File: config.mk
export PLATFORM = ihp-sg13g2
export DESIGN_NAME = downcount_ctrl
export DESIGN_NICKNAME = d
export VERILOG_FILES = /design/src/rtl/downcount_ctrl.sv
export SDC_FILE = /design/constraint.sdc
export NUM_CORES = 1
export LEC_CHECK = 0
export ABC_AREA = 1
export BUFFER_PORTS_ARGS = -buffer_cell sg13g2_buf_2
export CAP_MARGIN = 30
export CORE_AREA = 20 20 83 86
export CTS_BUF_LIST = sg13g2_buf_16
export DETAILED_ROUTE_END_ITERATION = 10
export DIE_AREA = 0 0 103 106
export PLACE_DENSITY_LB_ADDON = 0.12
export SLEW_MARGIN = 20
export SYNTH_ARGS = -nofsm -noshare
export SYNTH_HDL_FRONTEND = slang
export SYNTH_SLANG_ARGS = --single-unit
File: constraint.sdc
create_clock -name clk -period 3.27 [get_ports clk]
set_input_delay 0.327 -clock clk [delete_from_list [all_inputs] [get_ports clk]]
set_output_delay 0.327 -clock clk [all_outputs]
set_load 0.01 [all_outputs]
File: src/rtl/downcount_ctrl.sv
// Sequencer for a prescaled 4-bit down-counter: load, count down, pause,
// stop, auto-reload, plus terminal-count pulse and done flag.
module downcount_ctrl #(
  parameter int WIDTH    = 4,
  parameter int PS_WIDTH = 8
) (
  input  logic                clk,
  input  logic                reset,
  input  logic [WIDTH-1:0]    cfg_load_val,
  input  logic [PS_WIDTH-1:0] cfg_prescale,
  input  logic                cfg_auto_reload,
  input  logic                start,
  input  logic                hold,
  input  logic                stop,
  output logic [WIDTH-1:0]    count,
  output logic                busy,
  output logic                tc_pulse,
  output logic                done,
  output logic                start_err
);

  typedef enum logic [1:0] {IDLE, RUN, PAUSE, DONE} state_t;

  state_t              state, state_nxt;
  logic [WIDTH-1:0]    count_nxt;
  logic [PS_WIDTH-1:0] pcnt, pcnt_nxt;
  logic                tc_nxt, err_nxt;
  logic                active;

  always_ff @(posedge clk) begin
    if (reset) begin
      state     <= IDLE;
      count     <= '1;
      pcnt      <= '0;
      tc_pulse  <= 1'b0;
      start_err <= 1'b0;
    end else begin
      state     <= state_nxt;
      count     <= count_nxt;
      pcnt      <= pcnt_nxt;
      tc_pulse  <= tc_nxt;
      start_err <= err_nxt;
    end
  end

  // A PAUSE with hold released is treated like RUN on that same edge, so a
  // hold of N clocks delays the countdown by exactly N clocks.
  always_comb begin
    state_nxt = state;
    count_nxt = count;
    pcnt_nxt  = pcnt;
    tc_nxt    = 1'b0;
    err_nxt   = 1'b0;
    active    = (state == RUN) || (state == PAUSE);

    if (stop) begin
      state_nxt = IDLE;
    end else if (start && !active) begin
      count_nxt = cfg_load_val;
      pcnt_nxt  = cfg_prescale;
      state_nxt = RUN;
    end else if (active) begin
      err_nxt = start;
      if (hold) begin
        state_nxt = PAUSE;
      end else begin
        state_nxt = RUN;
        if (pcnt != '0) begin
          pcnt_nxt = pcnt - PS_WIDTH'(1);
        end else begin
          pcnt_nxt = cfg_prescale;
          if (count != '0) begin
            count_nxt = count - WIDTH'(1);
          end else begin
            // Zero is trapped here, so the counter can never wrap
            tc_nxt = 1'b1;
            if (cfg_auto_reload) count_nxt = cfg_load_val;
            else                 state_nxt = DONE;
          end
        end
      end
    end
  end

  always_comb begin
    busy = (state == RUN) || (state == PAUSE);
    done = (state == DONE);
  end

endmodule
==> flow_summary_export.csv, run 1 <==
group,metric,value,unit
power_and_ir_drop,ir_worst_vdd,5209,uV
yosys,ys_ff_latch,16,
grt,grt_max_degree,9,
timing,rsz0062_at_grt,"no",
min_path,worstHoldStart,"pcnt[6]$_SDFFE_PP0P_",
yosys,yosysSeqAreaShare,44.86,%
yosys,avgSynthCellArea,13.24,um2
floorplan,die_area,10920,um2
worst_setup_path,timing.rr.start,"pcnt[0]$_SDFFE_PP0P_",
detailed_routing,ant_nets,0,
final_layout,layout.nets,198,
placed_design,gp_congestion,0.5069,
final_layout,antennaDiodeCount,0,
detailed_routing,routedWlPerCell,18.13,um
final_layout,fillers,218,
grt,first_global_vias,946,
detailed_routing,drt_wl_total,3.228,mm
cts,clockBufferDepth,2,
grt,grt_antenna_before_repair,0,
timing,clock_skew,0.001048,ns
worst_setup_path,required,3.28,ns
cts,postCtsSetupRepairBufs,0,
worst_setup_path,arrival,1.54,ns
grt,grt_pass1_wl,5.443,mm
timing,tightestPinTransition,0.2124,ns
timing,slew_headroom,91.53,%
cts,tritoncts,"built",
cts,htree_levels,2,
worst_setup_path,cp-start-kind,"flop",
floorplan,row_count,16,
cts,clock_latency,0.13,ns
grt,overflow,0,
yosys,synthTopCellsByArea,"dfrbpq_1 45%, a21oi_1 10%, nand2_1 7.9%",
yosys,synth_ff_type,"dfrbpq_1",
yosys,synth_largest_area_cell,"dfrbpq_1",
detailed_routing,via_per_inst,5.180,
power_and_ir_drop,power_density,284.4,nW/um2
yosys,netlist_instances,132,
final_layout,drive_above_1_share,19.66,%
timing,max_freq,653.7,MHz
cts,cts_sinks,16,
floorplan,start_util,46.30,%
floorplan,ios,26,
cts,hold_buffers,0,
detailed_routing,drcViolationCount,0,
worst_setup_path,critPathKind,"reg -> reg",
final_layout,area_growth,32.50,%
min_path,hold_path.class,"reg -> reg",
placed_design,numPortBuffers,25,
timing,min_period_over_period,46.79,%
cts,cts-root-buf,"buf_16",
flow_run,maxCapViolCount,0,
yosys,yosysMostFrequentCell,"a21oi_1",
worst_setup_path,end_kind,"flop",
yosys,ys_types,22,
worst_setup_path,cp-startpoint,"pcnt[0]$_SDFFE_PP0P_",
yosys,ys_warn_count,1,
yosys,synth.top_cell.area_share,44.86,%
yosys,synthTopCellsByCount,"20 x a21oi_1, 19 x inv_1, 19 x nand2_1",
timing,finalHoldViolations,0,
status,status,"completed",
timing,finalCriticalPeriod,1.530,ns
floorplan,n_tap_cell,0,
floorplan,die_w,103,um
placed_design,hpwl,2.683,mm
timing,fin_hold_ws,0.3042,ns
timing,finalMaxSlewViolations,0,
power_and_ir_drop,leakage,0.1038,uW
cts,cts_resized,0,
cts,clkTransAtPathRegs,0.02,ns
floorplan,core,3774,um2
grt,track_usage,4.614,%
cts,cts_made_buffers,5,
worst_setup_path,worstPathMaxFanout,6,
timing,setup_tns,0,ns
detailed_routing,dr_total_vias,922,
timing,drv_fanout,0,
detailed_routing,drt-initial-drc-count,59,
detailed_routing,dr.pass1.iters,4,
yosys,syn_area,1747,um2
timing,setup_viol,0,
floorplan,die_y,106,um
where the power goes:
group | total [uW] | internal (uW) | switching (uW)
clock network | 288 | 222 | 66.5
registers | 289 | 280 | 8.76
logic | 81.3 | 32.4 | 48.9
metrics by stage:
| stage | instances | total power, uW | util [%] | worst slack (ns) | cell area [um2] |
|---|---|---|---|---|---|
| finish | 178 | 658.4 | 61.35 | 1.740 | 2315 |
| global route | 178 | 685.9 | 61.35 | 1.554 | 2315 |
| CTS | 178 | 663.9 | 61.35 | 1.728 | 2315 |
| detailed placement | 173 | 371.8 | 55.34 | 1.740 | 2088 |
| global placement | 173 | 370.0 | 55.34 | 1.858 | 2088 |
| floorplan | 147 | 345.9 | - | 2.064 | 1856 |
worst paths after layout:
| kind | endpoint | slack (ns) | cells past startpoint |
|---|---|---|---|
| setup / recovery | pcnt[4]$_SDFFE_PP0P_ | 1.74 | 10 |
| hold / removal | pcnt[6]$_SDFFE_PP0P_ | 0.30 | 2 |
| setup reg to reg | pcnt[4]$_SDFFE_PP0P_ | 1.74 | 10 |
| hold reg to reg | pcnt[6]$_SDFFE_PP0P_ | 0.30 | 2 |
routing by layer:
metal,vias up,global-route usage [%],wire length [um]
Metal5,-,0,0
Metal2,385,11.54,1717
Metal4,0,0,53
Metal3,17,7.505,1457
Metal1,520,-,-
worst max-delay path: stages (launching register included):
cell,delay [ns]
dfrbpq_1,0.20
nor2_2,0.10
nand3_1,0.18
nor3_2,0.14
nand3_1,0.22
nand2_2,0.11
buf_1,0.16
inv_1,0.08
a21oi_1,0.09
nand2_1,0.07
nor2_1,0.07
placed cells by master (no fill, tap or decap), drive strengths merged, types with 2 or more instances in the layout:
cell / Yosys / final
nand3b: 2 / 2
nor2: 19 / 19
nand3: 9 / 9
xor2: 2 / 2
nor3: 5 / 5
xnor2: 2 / 2
tiehi: 1 / 16
inv: 20 / 20
a22oi: 2 / 2
nand2b: 2 / 2
dfrbpq: 16 / 16
nand2: 21 / 21
buf: 2 / 33
o21ai: 7 / 7
a21oi: 20 / 20
flip-flops by register name, summed over array words and instances, names as in the netlist:
signal     count
state          2
start_err      1
count          4
tc_pulse       1
pcnt           8
logic make-up after synthesis:
kind of cell,synth area share (%)
compound gates,16.09
xor+xnor,3.323
other cells,0.4154
flops,44.86
buf+inv,7.269
simple gates,28.04
final cells by class:
class / instances / area (um2) / share of cell area (%)
tie cells: 16 / 116.1 / 5.016
multi-input cells: 93 / 829.2 / 35.82
inverters: 20 / 110.7 / 4.781
repair buffers: 28 / 248.6 / 10.74
clock buffers: 5 / 226.8 / 9.796
flip-flops and latches: 16 / 783.8 / 33.86
Note: power is estimated with default switching activity, not from simulation.
==> inputs of run 2 (changes only) <==
==> constraint.sdc (replaced) <==
create_clock -name clk -period 1.5 [get_ports clk]
set_input_delay 0.15 -clock clk [delete_from_list [all_inputs] [get_ports clk]]
set_output_delay 0.15 -clock clk [all_outputs]
set_load 0.01 [all_outputs]
==> run 2 against run 1 <==
Wire length is 5.9% higher; largest power group is now clock; critical path type unchanged; cell count increased by 2.2%; hold slack worse by 0.14 ns.
==> flow_summary_export.csv, run 2 (synthesized netlist as in run 1, its figures left out) <==
group,metric,value,unit
timing,clock_skew,0.001094,ns
final_layout,largest_reg_flops,8,
power_and_ir_drop,leakage,0.1052,uW
timing,tightestPinTransition,0.2667,ns
floorplan,row_count,16,
timing,max_freq,786.8,MHz
cts,cts_made_buffers,5,
worst_setup_path,worstPathMaxFanout,8,
cts,cts-root-buf,"buf_16",
worst_setup_path,arrival,1.28,ns
power_and_ir_drop,ir_worst_vdd,9640,uV
detailed_routing,drcViolationCount,0,
placed_design,hpwl,2.781,mm
timing,min_period_over_period,84.73,%
detailed_routing,drt-initial-drc-count,31,
grt,grt_antenna_before_repair,0,
worst_setup_path,r2r_slack,0.23,ns
floorplan,ios,26,
placed_design,numPortBuffers,25,
min_path,hold_path.class,"in -> reg",
cts,cts_resized,0,
final_layout,layout_commonest_cell,"buf_2",
timing,finalHoldViolations,0,
final_layout,area_growth,34.48,%
detailed_routing,routedWlPerCell,18.77,um
final_layout,top_regs,"pcnt: 8 flops, count: 4 flops, state: 2 flops",
worst_setup_path,crit_chain,"nand2_1 > inv_1 > nor2_2 > inv_1 > nand2_1 > nand3b_1 > nor2_1 > nand2_2 > a21oi_1 > nand2_1",
timing,setup_viol,0,
timing,drv_fanout,0,
detailed_routing,dr.pass1.iters,4,
final_layout,multi_input_area,832.8,um2
detailed_routing,via_per_inst,5.154,
detailed_routing,dr_total_vias,938,
cts,postCtsSetupRepairBufs,0,
power_and_ir_drop,power_density,619.5,nW/um2
cts,clockBufferDepth,2,
placed_design,dp.cells,177,
final_layout,antennaDiodeCount,0,
worst_setup_path,required,1.51,ns
power_and_ir_drop,power,1456,uW
detailed_routing,drt_wl_total,3.417,mm
worst_setup_path,cp_slowest_cell,"nand3b_1",
status,status,"completed",
placed_design,pre_cts_ws,0.1562,ns
worst_setup_path,reg2reg_depth,10,
min_path,hold_path_depth,2,
final_layout,fillers,192,
placed_design,gp_congestion,0.5190,
grt,grt_pass1_wl,5.493,mm
cts,cts_sinks,16,
timing,setup_ws,0.2290,ns
worst_setup_path,end_kind,"flop",
floorplan,die_area,10920,um2
flow_run,maxCapViolCount,0,
min_path,worstHoldStart,"hold",
grt,grt_max_degree,9,
final_layout,regArea,783.8,um2
timing,finalMaxSlewViolations,0,
worst_setup_path,cp-startpoint,"state[1]$_SDFFE_PP0P_",
worst_setup_path,cp-start-kind,"flop",
cts,htree_levels,2,
floorplan,die_w,103,um
cts,clkTransAtPathRegs,0.02,ns
final_layout,stdcell_count,182,
final_layout,drive_above_1_share,20.33,%
final_layout,layout.nets,202,
timing,rsz0062_at_grt,"no",
cts,tritoncts,"built",
grt,first_global_vias,922,
cts,hold_buffers,0,
cts,clock_latency,0.13,ns
worst_setup_path,slowest_delay,0.24,ns
timing,slew_headroom,89.36,%
floorplan,die_y,106,um
timing,finalCriticalPeriod,1.271,ns
worst_setup_path,reg2reg_to,"count[3]$_SDFFE_PP1P_",
worst_setup_path,path_common_cell,"nand2_1",
min_path,min_to,"tc_pulse$_SDFF_PP0_",
final_layout,mostFrequentLayoutCells,"25 x buf_2, 20 x a21oi_1, 19 x nand2_1",
floorplan,n_tap_cell,0,
worst_setup_path,critPathKind,"reg -> reg",
floorplan,core,3774,um2
grt,track_usage,4.730,%
detailed_routing,ant_nets,0,
grt,overflow,0,
worst_setup_path,timing.rr.start,"state[1]$_SDFFE_PP0P_",
final_layout,regMostFlops,"pcnt",
timing,setup_tns,0,ns
floorplan,start_util,46.30,%
## run 2: cell types whose count changed in the layout (fill, tap and decap cells not counted)
cell / previous run / this run
inv_1: 19 / 18
buf_1: 3 / 7
nor2_1: 18 / 17
inv_2: 1 / 2
nor2_2: 1 / 2
## run 2: cell type report
type | instances | share of cell area (%)
multi-input combinational | 93 | 35.44
timing repair buffer | 32 | 11.81
sequential | 16 | 33.36
clock buffer | 5 | 9.653
tie | 16 | 4.942
inverter | 20 | 4.788
## run 2: worst max-delay path: cells and delay by family (launching register included)
kind | cells | cell delay [ns]
DFF | 1 | 0.17
AOI/OAI and AO/OA | 1 | 0.11
and+or+nand+nor | 7 | 0.75
buffers and inverters | 2 | 0.11
## run 2: power by group
group | internal, uW | switching, uW
Clock | 484 | 153
Sequential | 610 | 19.1
Combinational | 76.0 | 113
## run 2: per-layer routing
layer   vias to the layer above  routed length, um  part of all wire, %  GRT usage (%)
Metal5                        -                  0                    0              0
Metal1                      531                  -                    -              -
Metal2                      393               1878                   55          12.78
Metal4                        0                 62                  1.8              0
Metal3                       14               1476                   43          7.011
## run 2: through the flow
| step | area, um2 | util (%) | hold slack (ns) |
|---|---|---|---|
| floorplan | 1856 | - | 0.2107 |
| global placement | 2117 | 56.11 | 0.2928 |
| detailed placement | 2117 | 56.11 | 0.2971 |
| CTS | 2344 | 62.12 | 0.1639 |
| global route | 2350 | 62.26 | 0.1881 |
| finish | 2350 | 62.26 | 0.1676 |
## run 2: how the worst max path moves through the flow
| stage | endpoint | slack [ns] | cells past startpoint |
|---|---|---|---|
| 3_3_place_gp | pcnt[7]$_SDFFE_PP0P_ | 0.23 | 9 |
| 5_1_grt | count[2]$_SDFFE_PP1P_ | 0.08 | 10 |
| 2_1_floorplan | count[2]$_SDFFE_PP1P_ | 0.29 | 9 |
| 3_5_place_dp | pcnt[7]$_SDFFE_PP0P_ | 0.16 | 9 |
| 6_report | count[3]$_SDFFE_PP1P_ | 0.23 | 10 |
| 4_1_cts | pcnt[7]$_SDFFE_PP0P_ | 0.15 | 9 |
